**config.mk**
```make
export PLATFORM = asap7
export DESIGN_NAME = reduce_collector
export DESIGN_NICKNAME = d
export VERILOG_FILES = /design/src/rtl/mapreduce_pkg.sv /design/src/rtl/rr_arbiter_onehot.sv /design/src/rtl/reduce_collector.sv
export SDC_FILE = /design/constraint.sdc
export NUM_CORES = 1
export LEC_CHECK = 0
export ABC_AREA = 1
export BUFFER_PORTS_ARGS = -buffer_cell BUFx4_ASAP7_75t_R
export CAP_MARGIN = 20
export CORE_ASPECT_RATIO = 1.25
export CORE_MARGIN = 1
export CORE_UTILIZATION = 35
export CORNER = TC
export DETAILED_ROUTE_END_ITERATION = 10
export PLACE_DENSITY = 0.68
export SLEW_MARGIN = 15
export SYNTH_ARGS = -nofsm -noshare
export SYNTH_HDL_FRONTEND = slang
export SYNTH_SLANG_ARGS = --single-unit
export TNS_END_PERCENT = 10
```
**constraint.sdc**
```tcl
# times in ps, capacitances in fF
create_clock -name clock -period 450 [get_ports clock]
set_input_delay 45 -clock clock [delete_from_list [all_inputs] [get_ports clock]]
set_output_delay 45 -clock clock [all_outputs]
set_load 5 [all_outputs]
```
**src/rtl/mapreduce_pkg.sv**
```systemverilog
// Shared definitions for the partition-to-reducer link.
// Holds the collector state encoding, the memory index width, the default
// point type and a small width helper used for source tags.
package mapreduce_pkg;

    localparam int unsigned MEM_INDEX_W       = 16;
    localparam int unsigned DEFAULT_PRECISION = 16;
    localparam int unsigned DEFAULT_DIMENSION = 2;
    localparam int unsigned DEFAULT_POINT_W   = DEFAULT_PRECISION * DEFAULT_DIMENSION;

    // Point payload for the default DIMENSION/PRECISION configuration.
    typedef logic [DEFAULT_POINT_W-1:0] point_t;
    localparam point_t POINT_DEFAULT = '0;

    // Collector state encoding.
    typedef enum logic [2:0] {
        ST_IDLE    = 3'd0,
        ST_ACK     = 3'd1,
        ST_GAP     = 3'd2,
        ST_COLLECT = 3'd3,
        ST_HOLD    = 3'd4
    } state_t;

    // Index width for n entries, never less than one bit.
    function automatic int unsigned clog2_min1(input int unsigned n);
        return (n > 1) ? 32'($clog2(n)) : 32'd1;
    endfunction

endpackage

```
**src/rtl/rr_arbiter_onehot.sv**
```systemverilog
// Combinational round-robin picker.
// Ports:
//   req       - request vector, one bit per requester
//   ptr       - round-robin pointer; the search starts at this index and wraps
//   grant_c   - one-hot grant (all zero when nothing requests)
//   idx_c     - binary index of the granted requester
//   any_req_c - at least one request bit is high
module rr_arbiter_onehot
    import mapreduce_pkg::*;
#(
    parameter int unsigned N     = 4,
    parameter int unsigned IDX_W = clog2_min1(N)
) (
    input  logic [N-1:0]     req,
    input  logic [IDX_W-1:0] ptr,
    output logic [N-1:0]     grant_c,
    output logic [IDX_W-1:0] idx_c,
    output logic             any_req_c
);

    // Walk priorities from lowest to highest so the closest requester at or
    // above the pointer is the last one written and therefore wins.
    always_comb begin
        grant_c   = '0;
        idx_c     = '0;
        any_req_c = 1'b0;
        for (int i = int'(N) - 1; i >= 0; i--) begin
            for (int j = 0; j < int'(N); j++) begin
                if (req[j] && (32'(j) == ((32'(ptr) + 32'(i)) % N))) begin
                    grant_c    = '0;
                    grant_c[j] = 1'b1;
                    idx_c      = IDX_W'(j);
                    any_req_c  = 1'b1;
                end
            end
        end
    end

endmodule

```
**src/rtl/reduce_collector.sv**
```systemverilog
// Reducer-side receiver of the partition-to-reducer link.
// Grants one partitioner at a time (round-robin) with a one-cycle acknowledge,
// captures its memory index and DIMENSION serialized value words, and presents
// the assembled point through a valid/ready output buffer.
// Ports:
//   clock, reset_n      - clock, synchronous active-low reset
//   i_request           - per-partitioner request, held until acknowledged
//   o_acknowledged      - one-hot single-cycle acknowledge
//   i_value_data        - per-partitioner serialized value word
//   i_mem_index         - per-partitioner memory index
//   o_valid / i_ready   - output handshake
//   o_point             - assembled point, word k at [k*PRECISION +: PRECISION]
//   o_mem_index, o_src  - memory index and source partitioner of the point
// Optional (REDUCE_COLLECTOR_PERF_EN defined):
//   o_points_received   - saturating count of transfers into the output buffer
//   o_hold_cycles       - saturating count of cycles spent in HOLD
module reduce_collector
    import mapreduce_pkg::*;
#(
    parameter int unsigned NUM_OF_PARTITIONERS = 4,
    parameter int unsigned PRECISION           = 16,
    parameter int unsigned DIMENSION           = 2,
    parameter int unsigned SRC_W               = clog2_min1(NUM_OF_PARTITIONERS)
) (
    input  logic                                       clock,
    input  logic                                       reset_n,
    input  logic [NUM_OF_PARTITIONERS-1:0]             i_request,
    output logic [NUM_OF_PARTITIONERS-1:0]             o_acknowledged,
    input  logic [NUM_OF_PARTITIONERS*PRECISION-1:0]   i_value_data,
    input  logic [NUM_OF_PARTITIONERS*MEM_INDEX_W-1:0] i_mem_index,
    output logic                                       o_valid,
    input  logic                                       i_ready,
    output logic [DIMENSION*PRECISION-1:0]             o_point,
    output logic [MEM_INDEX_W-1:0]                     o_mem_index,
    output logic [SRC_W-1:0]                           o_src
`ifdef REDUCE_COLLECTOR_PERF_EN
    ,
    output logic [31:0]                                o_points_received,
    output logic [31:0]                                o_hold_cycles
`endif
);

    localparam int unsigned NP        = NUM_OF_PARTITIONERS;
    localparam int unsigned POINT_W   = DIMENSION * PRECISION;
    localparam int unsigned CNT_W     = $clog2(DIMENSION + 1);
    localparam int unsigned LAST_WORD = DIMENSION - 1;

    state_t                   state_q, state_d;
    logic [SRC_W-1:0]         rr_ptr;
    logic [SRC_W-1:0]         src_q;
    logic [POINT_W-1:0]       asm_point;
    logic [MEM_INDEX_W-1:0]   asm_index;
    logic [CNT_W-1:0]         word_cnt;

    logic [NP-1:0]            arb_grant_c;
    logic [SRC_W-1:0]         arb_idx_c;
    logic                     arb_any_c;
    logic [SRC_W-1:0]         next_ptr_c;

    logic [PRECISION-1:0]     cur_word_c;
    logic [MEM_INDEX_W-1:0]   cur_index_c;
    logic [POINT_W-1:0]       point_merge_c;
    logic                     out_free_c;

    logic [NP-1:0]            ack_d;
    logic                     grant_load_c;
    logic                     index_load_c;
    logic                     word_load_c;
    logic                     transfer_c;
    logic                     xfer_merge_c;

    rr_arbiter_onehot #(
        .N     (NP),
        .IDX_W (SRC_W)
    ) u_arb (
        .req       (i_request),
        .ptr       (rr_ptr),
        .grant_c   (arb_grant_c),
        .idx_c     (arb_idx_c),
        .any_req_c (arb_any_c)
    );

    assign next_ptr_c  = ((32'(arb_idx_c) + 32'd1) == NP) ? '0 : SRC_W'(32'(arb_idx_c) + 32'd1);
    assign cur_word_c  = i_value_data[32'(src_q) * PRECISION +: PRECISION];
    assign cur_index_c = i_mem_index[32'(src_q) * MEM_INDEX_W +: MEM_INDEX_W];
    assign out_free_c  = !o_valid || i_ready;

    // Assembly register with the incoming word already merged in, so the last
    // word can go straight to the output buffer on the same edge.
    always_comb begin
        point_merge_c = asm_point;
        point_merge_c[32'(word_cnt) * PRECISION +: PRECISION] = cur_word_c;
    end

    // State register.
    always_ff @(posedge clock) begin
        if (!reset_n) begin
            state_q <= ST_IDLE;
        end else begin
            state_q <= state_d;
        end
    end

    // Next-state and datapath strobes.
    always_comb begin
        state_d      = state_q;
        ack_d        = '0;
        grant_load_c = 1'b0;
        index_load_c = 1'b0;
        word_load_c  = 1'b0;
        transfer_c   = 1'b0;
        xfer_merge_c = 1'b0;
        case (state_q)
            ST_IDLE: begin
                if (arb_any_c) begin
                    grant_load_c = 1'b1;
                    ack_d        = arb_grant_c;
                    state_d      = ST_ACK;
                end
            end
            ST_ACK: begin
                state_d = ST_GAP;
            end
            ST_GAP: begin
                index_load_c = 1'b1;
                state_d      = ST_COLLECT;
            end
            ST_COLLECT: begin
                word_load_c = 1'b1;
                if (word_cnt == CNT_W'(LAST_WORD)) begin
                    if (out_free_c) begin
                        transfer_c   = 1'b1;
                        xfer_merge_c = 1'b1;
                        state_d      = ST_IDLE;
                    end else begin
                        state_d = ST_HOLD;
                    end
                end
            end
            ST_HOLD: begin
                if (out_free_c) begin
                    transfer_c = 1'b1;
                    state_d    = ST_IDLE;
                end
            end
            default: begin
                state_d = ST_IDLE;
            end
        endcase
    end

    // Grant bookkeeping, point assembly and the output buffer.
    always_ff @(posedge clock) begin
        if (!reset_n) begin
            o_acknowledged <= '0;
            rr_ptr         <= '0;
            src_q          <= '0;
            asm_point      <= '0;
            asm_index      <= '0;
            word_cnt       <= '0;
            o_valid        <= 1'b0;
            o_point        <= '0;
            o_mem_index    <= '0;
            o_src          <= '0;
        end else begin
            o_acknowledged <= ack_d;
            if (grant_load_c) begin
                src_q  <= arb_idx_c;
                rr_ptr <= next_ptr_c;
            end
            if (index_load_c) begin
                asm_index <= cur_index_c;
                word_cnt  <= '0;
            end
            if (word_load_c) begin
                asm_point <= point_merge_c;
                word_cnt  <= word_cnt + CNT_W'(1);
            end
            if (transfer_c) begin
                o_point     <= xfer_merge_c ? point_merge_c : asm_point;
                o_mem_index <= asm_index;
                o_src       <= src_q;
                o_valid     <= 1'b1;
            end else if (o_valid && i_ready) begin
                o_valid <= 1'b0;
            end
        end
    end

`ifdef REDUCE_COLLECTOR_PERF_EN
    // Saturating performance counters.
    always_ff @(posedge clock) begin
        if (!reset_n) begin
            o_points_received <= '0;
            o_hold_cycles     <= '0;
        end else begin
            if (transfer_c && (o_points_received != 32'hFFFF_FFFF)) begin
                o_points_received <= o_points_received + 32'd1;
            end
            if ((state_q == ST_HOLD) && (o_hold_cycles != 32'hFFFF_FFFF)) begin
                o_hold_cycles <= o_hold_cycles + 32'd1;
            end
        end
    end
`endif

endmodule

```
# Word level (Yosys, flattened, before mapping)

Index checks and enable logic that the tools add are counted.

Bits in registers: 112
Bits of input ports: 135
Output and inout bits: 55
Logic and storage cells: 146

$add $sub $neg: 6
Equality and inequality tests: 21
Shift operators: 4
Muxes and demuxes: 67
Bitwise logic cells: 3
Reductions and logical operators: 31

Operator list:

| cell                                                    | number |
|---|---|
| logical NOT 32 bit                                      | 4 |
| indexed part select 64 x 7 -> 16 bit                    | 2 |
| 2-to-1 mux 4 bit                                        | 13 |
| 2-to-1 mux 2 bit                                        | 18 |
| negation 6 -> 34 bit                                    | 1 |
| variable shift 16 x 34 -> 32 bit (first input constant) | 1 |
| indexed part select 16 x 34 -> 32 bit                   | 1 |
| bitwise mux 32 bit                                      | 1 |
| == test 32 x 3 -> 1 bit (second input constant)         | 1 |
| 2-to-1 mux 32 bit                                       | 1 |
| 2-to-1 mux 1 bit                                        | 27 |
| logical AND 1 bit                                       | 17 |
| == test 2 bit (first input constant)                    | 8 |
| 2-to-1 mux 3 bit                                        | 5 |
| one-hot mux 3 bit (5 select lines)                      | 1 |
| == test 1 x 2 -> 1 bit (first input constant)           | 4 |
| == test 3 x 2 -> 1 bit (second input constant)          | 2 |
| != test 2 bit (second input constant)                   | 3 |
| AND reduction 3 bit                                     | 2 |
| OR reduction 6 bit                                      | 1 |
| OR reduction 5 bit                                      | 1 |
| adder 2 x 1 -> 2 bit (second input constant)            | 2 |
| adder 2 bit (second input constant)                     | 2 |
| nonzero test 2 bit                                      | 2 |
| other kinds (10)                                        | 12 |

# Logic depth before layout (Yosys ltp)

Gate-level depths: netlist of the first run.

Word-level depth: 21
Gate-level depth with buffers: 11
Depth with buffers taken out: 10

# Cells and area by module

A second synthesis of the first run with hierarchy kept.

Cells, all modules: 856
Area, all modules: 101.856 µm²

Modules (own cells, without submodules):

| module            | instances | cells each | area each (µm²) | sequential area each (µm²) |
|---|---|---|---|---|
| reduce_collector  | 1         | 790        | 94.726          | 32.659 |
| rr_arbiter_onehot | 1         | 66         | 7.130           | 0.000 |

# Least setup slack after synthesis of the first run

No wires, ideal clock.

Path type: reg-to-reg
Start point: register rr_ptr[0]
End point: register o_acknowledged[2]
Library setup time: 20.5 ps
Arrival: 269.7 ps
Required time: 429.5 ps
Path slack: 159.8 ps
Stages on the path, launching flop included: 11
Buffers on the path: 2
Clock period less this slack: 290.2 ps
Cells stage by stage: DFFHQNx1 -> BUFx12f -> NOR2x2 -> AND2x4 -> NOR2x2 -> INVx4 -> NOR2x2 -> NAND3x1 -> OA21x2 -> BUFx12f -> AND4x2

Cells in the longest elaborated chain, start to end: 21
Elaborated cells on any way between the ends: 66
Those cells by class: add/sub: 3; eq/ne: 12; mux: 29; bitwise: 1; reduce/logical: 21

Ends and longest elaborated chain:

| what                                | RTL line                | source |
|---|---|---|
| from (decl)                         | reduce_collector.sv:49  | `logic [SRC_W-1:0] rr_ptr;` |
| from (signal assigned)              | reduce_collector.sv:169 | `rr_ptr <= next_ptr_c;` |
| adder 2 bit                         | rr_arbiter_onehot.sv:29 | `if (req[j] && (32'(j) == ((32'(ptr) + 32'(i)) % N))) begin` |
| logical NOT 32 bit                  | rr_arbiter_onehot.sv:29 |  |
| logical AND 1 bit                   | rr_arbiter_onehot.sv:29 |  |
| 2-to-1 mux 1 bit (16 in series)     | rr_arbiter_onehot.sv:29 |  |
| NOT 1 bit (no source line)          | --                      |  |
| OR reduction 4 bit (no source line) | --                      |  |
| to (signal assigned)                | reduce_collector.sv:166 | `o_acknowledged <= ack_d;` |
| to (decl)                           | reduce_collector.sv:28  | `output logic [NUM_OF_PARTITIONERS-1:0] o_acknowledged,` |

Several ways; a longest one is shown, not always the timed one.
A chain may end at the register's enable or synchronous reset.

# Final worst setup path of the first run

Start point: register rr_ptr[0]
End point: register src_q[0]

Cells in the longest elaborated chain, start to end: 21
Elaborated cells on any way between the ends: 68
Those cells by class: add/sub: 3; eq/ne: 12; mux: 33; reduce/logical: 20

Ends and longest elaborated chain:

| what                            | RTL line                | source |
|---|---|---|
| adder 2 bit                     | rr_arbiter_onehot.sv:29 |  |
| logical NOT 32 bit              | rr_arbiter_onehot.sv:29 |  |
| logical AND 1 bit               | rr_arbiter_onehot.sv:29 |  |
| 2-to-1 mux 1 bit (16 in series) | rr_arbiter_onehot.sv:29 |  |
| 2-to-1 mux 1 bit                | reduce_collector.sv:115 | `if (arb_any_c) begin` |
| 2-to-1 mux 1 bit                | reduce_collector.sv:113 | `case (state_q)` |
| to (signal assigned)            | reduce_collector.sv:168 | `src_q <= arb_idx_c;` |
| to (decl)                       | reduce_collector.sv:50  | `logic [SRC_W-1:0] src_q;` |

Several ways; a longest one is shown, not always the timed one.

==> run_results.csv, run 1 <==
group,metric,value,unit
detailed_routing,vias,6736,
setup_path,critPathSlowestCell,"DFFHQNx1",
cells_and_area,syn2layout_area_growth,24.3,%
timing,fin_crit,347,ps
clock_tree,clk_pin_slew,35,ps
cells_and_area,nFillCells,1329,
detailed_routing,antenna_left,0,
timing,relSlewSlack,0.533,
clock_tree,cts_tree,"built",
grt,grt_first_pass_wirelength,3300,um
detailed_routing,wl_per_cell,2.01,um
clock_tree,cts_buffer_depth,2,
setup_path,arrival,402,ps
cells_and_area,drive_above_1_share,0.398,
die,die_h,20.0,um
grt,busiest_layer,"M2",
detailed_routing,routed_wirelength,2080,um
grt,grt_pass1_vias,6497,
yosys,syn_inst,742,
timing,finalHoldViolCount,0,
timing,finClkSkew,5.27,ps
placement,port_buffers,189,
yosys,syn_area,90.6,sq um
setup_path,required,504,ps
cells_and_area,nets,1034,
die,row_count,66,
die,core-area,256,sq um
detailed_routing,drcViolationCount,0,
yosys,yosysUniqueCellTypes,34,
placement,gp_congestion,0.538,
clock_tree,clk_latency,69,ps
yosys,yosysWarningCount,1,
run,drv_cap,0,
timing,fmax,2880,MHz
timing,whs,18.6,ps
timing,finalCritPeriodShare,0.772,
die,io_pins,190,
grt,track_usage,0.0780,
setup_path,end_kind,"flip-flop",
setup_path,crit_chain,"INVx2 > AND3x1 > AO21x2 > NOR2x1 > NAND2x1 > OA21x2 > OR2x2 > AOI21x1",
yosys,ys_ff_latch,112,
grt,grt_max_degree,66,
timing,finalMaxSlewViolations,0,
cells_and_area,antennaDiodeCount,0,
clock_tree,htreeDepth,3,
die,initial_core_util,0.354,
clock_tree,postCtsSetupBuffers,0,
clock_tree,cts_resized,0,
timing,tightest_slew,149,ps
yosys,synth_nets,877,
setup_path,critPathMaxStageDelay,108,ps
setup_path,critPathLaunchType,"flip-flop",
detailed_routing,first_pass_iters,2,
clock_tree,cts_root_buf,"BUFx4",
grt,grt_overflow,0,
grt,use_m2,0.173,
setup_path,path_max_fanout,11,
detailed_routing,drtIter0Drc,111,
die,die_w,16.4,um
hold_path,hold_class,"input pin to flip-flop",
status,status,"finished clean",
clock_tree,cts_sinks,112,
grt,gr-usage-m4,0.0372,
cells_and_area,register_area,32.7,sq um
pwr,peakVddDrop,3.85,mV
die,dieArea,328,sq um
timing,grt_setup_unrepaired,"no",
pwr,p_per_area,9390,mW/mm^2
setup_path,crit_type,"flip-flop to flip-flop",
cells_and_area,multiInputGateArea,47.7,sq um
timing,finalSetupTns,0,ps
clock_tree,cts_made_buffers,9,
yosys,yosysSeqAreaShare,0.360,
yosys,avgSynthCellArea,0.122,sq um
timing,finalSetupViolations,0,
clock_tree,postCtsHoldBufs,0,
detailed_routing,avgViaCountPerCell,6.50,
pwr,leakagePower,109,nW
placement,dpl.hpwl,1560,um
grt,m3_usage,0.149,
-- layout by cell type (no fill, tap or decap), types with 2 or more instances in the layout --
master / netlist / layout
DFFHQNx2: 0 / 2
NAND2x1: 72 / 72
DFFHQNx1: 112 / 110
OAI21x1: 20 / 20
BUFx6f: 3 / 2
OR3x1: 4 / 4
INVx2: 3 / 5
BUFx3: 4 / 9
AND3x1: 6 / 6
NAND2x2: 2 / 2
AO21x1: 71 / 71
INVx3: 2 / 3
CKINVDCx5p33: 0 / 3
NOR2x2: 7 / 7
NOR2x1: 44 / 44
OA211x2: 32 / 32
OR2x2: 2 / 2
AO32x1: 17 / 17
BUFx4: 0 / 198
INVx4: 2 / 2
AOI21x1: 91 / 91
OA21x2: 77 / 77
AOI211x1: 2 / 2
AND4x2: 2 / 2
INVx1: 106 / 104
AND2x2: 6 / 6
-- critical path, delay by kind of cell (launching register included) --
| family | cells | cell delay (ps) |
|---|---|---|
| compound gates | 3 | 94 |
| buf+inv | 1 | 29 |
| flops | 1 | 108 |
| simple gates | 4 | 98 |
-- synth_stat cells --
cell type,instances,area [sq um]
NAND3x1,1,0.160
NAND2x2,2,0.292
NAND2x1,72,6.30
INVx2,3,0.175
OR3x1,4,0.350
INVx3,2,0.146
AOI211x1,2,0.350
AND2x4,1,0.146
OA21x2,77,7.86
INVx4,2,0.175
NOR2x2,7,1.02
NOR3x1,1,0.160
BUFx12f,4,1.05
OR2x2,2,0.175
AND3x4,1,0.204
BUFx4f,3,0.350
INVx1,106,4.64
OA211x2,32,3.73
OAI21x1,20,2.33
BUFx3,4,0.350
NAND3x2,1,0.292
NOR2x1,44,3.85
DFFHQNx1,112,32.7
AO21x1,71,6.21
BUFx2,40,2.92
AO221x1,1,0.146
XOR2x2,1,0.160
AND4x2,2,0.233
AO32x1,17,1.98
AO21x2,1,0.102
AND3x1,6,0.525
AOI21x1,91,10.6
AND2x2,6,0.525
BUFx6f,3,0.437
-- power by group --
group	internal [W]	switching, W
clock	0.0000681	0.000110
sequential	0.000343	0.0000280
combinational	0.000228	0.000279
-- final timing paths --
check                           slack (ps)  cells past startpoint                       from                   endpoint
worst max register to register         103                      8     rr_ptr[0]$_SDFFE_PN0P_      src_q[0]$_SDFFE_PN0P_
worst max-delay path                   103                      8     rr_ptr[0]$_SDFFE_PN0P_      src_q[0]$_SDFFE_PN0P_
worst min register to register          44                      1  asm_point[7]$_SDFFE_PN0P_    o_point[7]$_SDFFE_PN0P_
worst min-delay path                    19                      4            i_mem_index[37]  asm_index[5]$_SDFFE_PN0P_
-- layout make-up --
type | instances | area share
inverter | 113 | 0.0458
multi-input combinational | 463 | 0.424
clock buffer | 10 | 0.0120
sequential | 112 | 0.290
tap | 132 | 0.0342
timing repair buffer | 200 | 0.181
clock inverter | 6 | 0.0132
-- cell families after synthesis --
logic type | count (synthesis) | synth area share
xor+xnor | 1 | 0.00177
compound gates | 312 | 0.368
simple gates | 150 | 0.157
flops | 112 | 0.360
buf+inv | 167 | 0.113
-- through the flow --
stage | setup slack, ps | cells | util | area [sq um] | total power (W)
global route | 85.2 | 1036 | 0.440 | 113 | 0.00110
detailed placement | 102 | 1020 | 0.429 | 110 | 0.000897
finish | 103 | 1036 | 0.440 | 113 | 0.00106
floorplan | 160 | 742 | - | 90.6 | 0.000834
CTS | 103 | 1036 | 0.440 | 113 | 0.00107
global placement | 106 | 1020 | 0.429 | 110 | 0.000896
-- metal layers --
layer  vias to the layer above  routed length [um]
M4                          84                 240
M2                        3542                 807
M6                           0                   0
M1                        2775                   -
M5                           0                  81
M3                         335                 954
M7                           -                   0
-- registers in the layout, summed over array words and instances (netlist names) --
| name | count |
|---|---|
| o_src | 2 |
| asm_index | 16 |
| state_q | 3 |
| src_q | 2 |
| rr_ptr | 2 |
| o_valid | 1 |
| asm_point | 32 |
| o_point | 32 |
| o_mem_index | 16 |
| o_acknowledged | 4 |
| word_cnt | 2 |
No activity file was read; power rests on OpenSTA's default activity.
==> run 2, diff against run 1 <==
--- a/config.mk
+++ b/config.mk
@@ -13,7 +13,7 @@
 export CORE_UTILIZATION = 35
 export CORNER = TC
 export DETAILED_ROUTE_END_ITERATION = 10
-export PLACE_DENSITY = 0.68
+export PLACE_DENSITY = 0.7
 export SLEW_MARGIN = 15
 export SYNTH_ARGS = -nofsm -noshare
 export SYNTH_HDL_FRONTEND = slang
==> constraint.sdc (replaced) <==
# times in ps, capacitances in fF
create_clock -name clock -period 310 [get_ports clock]
set_input_delay 31 -clock clock [delete_from_list [all_inputs] [get_ports clock]]
set_output_delay 31 -clock clock [all_outputs]
set_load 5 [all_outputs]
==> run 2 against run 1 <==
Net effect: critical endpoint is now o_acknowledged[2]$_SDFF_PP0_; cell area grew 1.1%; via count grew 0.53%; sequential power grew 43%; global-route usage shrank 0.16 points; largest power group unchanged; hold slack lost 12 ps; core utilization grew 0.50 points.
==> run_results.csv, run 2 (same netlist as run 1, synthesis figures left out) <==
group,metric,value,unit
setup_path,end_kind,"flip-flop",
setup_path,critPathMaxStageDelay,57,ps
cells_and_area,finalInstanceArea,114,sq um
grt,grt_first_pass_wirelength,3250,um
status,status,"finished clean",
timing,tightest_slew,122,ps
setup_path,worst_r2r_endpoint,"o_acknowledged[2]$_SDFF_PP0_",
clock_tree,cts_tree,"built",
placement,port_buffers,189,
setup_path,path_max_fanout,11,
clock_tree,cts_sinks,112,
detailed_routing,routed_wirelength,2060,um
detailed_routing,first_pass_iters,4,
detailed_routing,avgViaCountPerCell,6.44,
grt,grt_pass1_vias,6445,
timing,worst_slack,10.1,ps
timing,finalSetupViolations,0,
die,core-area,256,sq um
hold_path,hp-start,"i_mem_index[45]",
cells_and_area,nets,1049,
cells_and_area,reg_top3,"asm_point: 32 flops, o_point: 32 flops",
timing,finalHoldViolCount,0,
die,row_count,66,
timing,fmax,3330,MHz
cells_and_area,layout_commonest_cell,"BUFx4",
setup_path,arrival,358,ps
placement,place_ws,-0.477,ps
cells_and_area,syn2layout_area_growth,25.7,%
hold_path,whs_endpoint,"asm_index[13]$_SDFFE_PN0P_",
clock_tree,cts_buffer_depth,2,
pwr,p_per_area,13700,mW/mm^2
hold_path,hold_class,"input pin to flip-flop",
timing,finalCritPeriodShare,0.967,
pwr,leakagePower,114,nW
detailed_routing,dr_wl_m3,963,um
pwr,total_power,0.00156,W
cells_and_area,nFillCells,1313,
hold_path,hold_depth,4,
detailed_routing,drtIter0Drc,91,
placement,gp_congestion,0.555,
timing,finClkSkew,4.83,ps
detailed_routing,antenna_left,0,
detailed_routing,wl_m4,230,um
run,drv_cap,0,
cells_and_area,fin_util,0.445,
die,die_h,20.0,um
detailed_routing,drcViolationCount,0,
die,initial_core_util,0.354,
detailed_routing,drt-m2-wl,778,um
clock_tree,postCtsHoldBufs,0,
die,io_pins,190,
timing,finalMaxSlewViolations,0,
setup_path,r2r_slack,10,ps
clock_tree,htreeDepth,3,
detailed_routing,vias,6772,
timing,fin_crit,300,ps
setup_path,rr_worst_depth,9,
placement,dp_cells,1034,
setup_path,critPathSlowestCell,"DFFHQNx1",
setup_path,crit_top_cell,"NOR2x2",
die,dieArea,328,sq um
placement,dpl.hpwl,1590,um
setup_path,critPathLaunchType,"flip-flop",
grt,grt_overflow,0,
cells_and_area,antennaDiodeCount,0,
clock_tree,cts_made_buffers,9,
clock_tree,clk_latency,68,ps
cells_and_area,final_cell_mix,"BUFx4, DFFHQNx1, INVx1",
setup_path,r2r_start,"rr_ptr[1]$_SDFFE_PN0P_",
clock_tree,cts_root_buf,"BUFx4",
cells_and_area,fin_cells,1051,
detailed_routing,wl_per_cell,1.96,um
setup_path,crit_type,"flip-flop to flip-flop",
timing,grt_setup_unrepaired,"no",
timing,relSlewSlack,0.620,
grt,grt_max_degree,47,
clock_tree,clk_pin_slew,32,ps
die,die_w,16.4,um
cells_and_area,drive_above_1_share,0.408,
placement,placed_area,112,sq um
setup_path,required,368,ps
grt,track_usage,0.0765,
setup_path,crit_chain,"BUFx6f > NOR2x2 > AND2x4 > NOR2x2 > INVx4 > NOR2x2 > NAND3x1 > OA21x2 > AND4x2",
pwr,peakVddDrop,4.67,mV
## run 2: per-stage QoR
step	hold slack, ps	setup TNS [ps]
floorplan	50.4	0
global placement	51.1	0
detailed placement	51.6	-0.670
CTS	4.54	0
global route	2.61	0
finish	6.91	0
## run 2: worst max-delay path, delay by kind of cell (launching register included)
family	cells	cell delay (ps)
buf+inv	2	39
compound gates	1	53
flops	1	57
simple gates	6	136
## run 2: what timing repair did
action,4_1_cts,5_1_grt
hold endpoints to repair,0,0
pin swaps,0,2
setup buffers,0,1
setup endpoints to repair,3,8
gates resized for setup,2,0
## run 2: final cells by class
cell class	instances	area (sq um)	share of cell area
clock buffer	12	1.55	0.0136
clock inverter	4	0.408	0.00358
inverter	113	5.16	0.0453
multi-input combinational	463	47.7	0.419
sequential	112	32.7	0.287
tap	132	3.85	0.0338
timing repair buffer	215	22.5	0.198
## run 2: worst max-delay path by stage
stage	from	to	slack [ps]	depth (start not counted)
CTS	state_q[1]$_SDFFE_PN0P_	o_src[0]$_SDFFE_PN0P_	6	8
detailed placement	state_q[1]$_SDFFE_PN0P_	o_src[1]$_SDFFE_PN0P_	-0.5	8
floorplan	rr_ptr[0]$_SDFFE_PN0P_	o_acknowledged[2]$_SDFF_PP0_	20	10
global route	rr_ptr[0]$_SDFFE_PN0P_	o_acknowledged[2]$_SDFF_PP0_	0.8	8
global placement	state_q[1]$_SDFFE_PN0P_	o_src[1]$_SDFFE_PN0P_	3	8
finish	rr_ptr[1]$_SDFFE_PN0P_	o_acknowledged[2]$_SDFF_PP0_	10	9
## run 2: layer usage
| layer | share of wire | vias to the layer above | track usage |
|---|---|---|---|
| M3 | 0.47 | 319 | 0.149 |
| M1 | - | 2805 | - |
| M6 | 0 | 0 | 0 |
| M2 | 0.38 | 3568 | 0.166 |
| M4 | 0.11 | 80 | 0.0340 |
| M5 | 0.042 | 0 | 0.0259 |
| M7 | 0 | - | 0 |
## run 2: power breakdown
| group | switching, W | total (W) | internal [W] |
|---|---|---|---|
| Combinational | 0.000422 | 0.000779 | 0.000357 |
| Sequential | 0.0000330 | 0.000531 | 0.000498 |
| Clock | 0.000148 | 0.000250 | 0.000102 |
==> run 3, diff against run 2 <==
--- a/config.mk
+++ b/config.mk
@@ -10,10 +10,10 @@
 export CAP_MARGIN = 20
 export CORE_ASPECT_RATIO = 1.25
 export CORE_MARGIN = 1
-export CORE_UTILIZATION = 35
+export CORE_UTILIZATION = 32
 export CORNER = TC
 export DETAILED_ROUTE_END_ITERATION = 10
-export PLACE_DENSITY = 0.7
+export PLACE_DENSITY = 0.66
 export SLEW_MARGIN = 15
 export SYNTH_ARGS = -nofsm -noshare
 export SYNTH_HDL_FRONTEND = slang
==> run 3 against run 2 <==
Net effect: die area rose by 8.3%; register-to-register slack is essentially flat; count of clock-buffer cells in the layout decreased by 2; global-route usage shrank 0.46 points; clock skew increased by 1.8 ps; sequential share of layout area is 0.077 points higher; first-iteration DRC count up 11%; total power shrank 1.8%; via count rose by 0.47%; critical path type unchanged; largest power group unchanged.
==> run_results.csv, run 3 (same netlist as run 1, synthesis figures left out) <==
group,metric,value,unit
hold_path,whs_endpoint,"asm_index[8]$_SDFFE_PN0P_",
setup_path,critPathSlowestCell,"DFFHQNx1",
placement,gp_congestion,0.533,
clock_tree,cts_tree,"built",
die,io_pins,190,
timing,relSlewSlack,0.613,
hold_path,hold_class,"input pin to flip-flop",
setup_path,critPathLaunchType,"flip-flop",
detailed_routing,first_pass_iters,3,
grt,track_usage,0.0719,
cells_and_area,nFillCells,1396,
setup_path,r2r_slack,11,ps
timing,finalSetupTns,0,ps
detailed_routing,wl_per_cell,1.97,um
grt,grt_pass1_vias,6580,
cells_and_area,fin_cells,1057,
pwr,p_per_area,13500,mW/mm^2
timing,tightest_slew,124,ps
die,row_count,69,
detailed_routing,routed_wirelength,2080,um
cells_and_area,antennaDiodeCount,0,
clock_tree,cts_buffer_depth,2,
die,initial_core_util,0.324,
setup_path,path_max_fanout,27,
setup_path,arrival,355,ps
cells_and_area,syn2layout_area_growth,25.4,%
setup_path,critPathMaxStageDelay,72,ps
setup_path,crit_top_cell,"INVx1",
cells_and_area,nets,1050,
die,die_w,17.1,um
detailed_routing,avgViaCountPerCell,6.44,
placement,port_buffers,189,
timing,finalHoldViolCount,0,
detailed_routing,drcViolationCount,0,
grt,grt_first_pass_wirelength,3270,um
grt,grt_overflow,0,
cells_and_area,layout_commonest_cell,"BUFx4",
setup_path,rr_worst_depth,7,
setup_path,crit_buf_inv,4,
grt,grt_max_degree,47,
timing,finClkSkew,6.60,ps
setup_path,end_kind,"flip-flop",
hold_path,hp-start,"i_mem_index[40]",
clock_tree,cts_sinks,112,
detailed_routing,vias,6804,
placement,placed_area,112,sq um
timing,fmax,3340,MHz
clock_tree,clk_pin_slew,34,ps
clock_tree,cts_made_buffers,9,
setup_path,required,366,ps
cells_and_area,final_cell_mix,"BUFx4, DFFHQNx1, INVx1",
run,drv_cap,0,
setup_path,crit_type,"flip-flop to flip-flop",
pwr,peakVddDrop,3.77,mV
cells_and_area,reg_top3,"asm_point: 32 flops, o_point: 32 flops",
status,status,"finished clean",
timing,finalMaxSlewViolations,0,
clock_tree,clk_latency,69,ps
timing,finalCritPeriodShare,0.965,
setup_path,crit_path_start,"state_q[2]$_SDFFE_PN0P_",
setup_path,r2r_start,"state_q[2]$_SDFFE_PN0P_",
timing,finalSetupViolations,0,
timing,grt_setup_unrepaired,"no",
cells_and_area,drive_above_1_share,0.408,
cells_and_area,finalInstanceArea,114,sq um
setup_path,crit_chain,"INVx1 > AND3x1 > INVx1 > AO21x1 > INVx4 > BUFx6f > OA21x2",
clock_tree,cts_root_buf,"BUFx4",
pwr,leakagePower,112,nW
detailed_routing,antenna_left,0,
hold_path,hold_depth,4,
setup_path,critPathTopFamily,"buffers and inverters",
setup_path,worst_r2r_endpoint,"o_src[1]$_SDFFE_PN0P_",
detailed_routing,drtIter0Drc,101,
placement,dp_cells,1039,
placement,dpl.hpwl,1600,um
die,core-area,280,sq um
clock_tree,htreeDepth,3,
die,dieArea,355,sq um
timing,fin_crit,299,ps
die,die_h,20.8,um
run 3: changes by cell type in the layout (fill, tap and decap cells not counted):
cell	before	now
BUFx24	2	0
BUFx3	15	16
BUFx4f	2	1
BUFx5	0	1
CKINVDCx6p67	0	1
INVx3	3	4
INVx6	2	1
run 3: timing repair:
item / 4_1_cts / 5_1_grt
endpoints found under the hold margin: 0 / 1
setup buffers: 0 / 2
endpoints found under the setup margin: 0 / 8
hold buffers: 0 / 1
resized for setup: 0 / 3
run 3: worst min-delay path, cell delays in order:
cell and delay (ps):
BUFx4 22, OA21x2 23, NOR2x1 9, AOI21x1 9
run 3: per-layer routing:
| metal | wire, um | share of wire | global-route usage |
|---|---|---|---|
| M2 | 825 | 0.40 | 0.162 |
| M3 | 959 | 0.46 | 0.139 |
| M4 | 213 | 0.10 | 0.0281 |
| M5 | 82 | 0.039 | 0.0224 |
| M6 | 0 | 0 | 0 |
| M7 | 0 | 0 | 0 |
run 3: through the flow:
stage | util | setup WS, ps | total power [W] | hold slack [ps]
2_1_floorplan | - | 19.8 | 0.00121 | 50.4
3_3_place_gp | 0.399 | 11.5 | 0.00133 | 51.0
3_5_place_dp | 0.399 | 6.96 | 0.00134 | 51.6
4_1_cts | 0.405 | 5.57 | 0.00154 | 3.12
5_1_grt | 0.406 | 0.667 | 0.00159 | 0.336
6_report | 0.406 | 10.9 | 0.00153 | 5.71
run 3: worst max path at each step:
stage                                         endpoint  slack (ps)  cells after the start
final                            o_src[1]$_SDFFE_PN0P_          11                      7
after floorplan           o_acknowledged[2]$_SDFF_PP0_          20                     10
after global routing             src_q[0]$_SDFFE_PN0P_         0.7                     10
after global placement           o_src[1]$_SDFFE_PN0P_          11                      9
after CTS                        o_src[1]$_SDFFE_PN0P_           6                      9
after detailed placement         o_src[0]$_SDFFE_PN0P_           7                      8
run 3: cell type report:
cell class,count,area (sq um),area share
well taps,138,4.02,0.0354
flip-flops and latches,112,32.7,0.288
inverters,113,5.16,0.0454
repair buffers,216,22.2,0.196
clock buffers,10,1.04,0.00911
multi-input cells,463,47.7,0.420
clock inverters,5,0.714,0.00629
run 3: power breakdown:
group          internal, W  switching (W)  total, W
clock network    0.0000690       0.000147  0.000216
registers         0.000498      0.0000267  0.000525
logic             0.000360       0.000431  0.000791
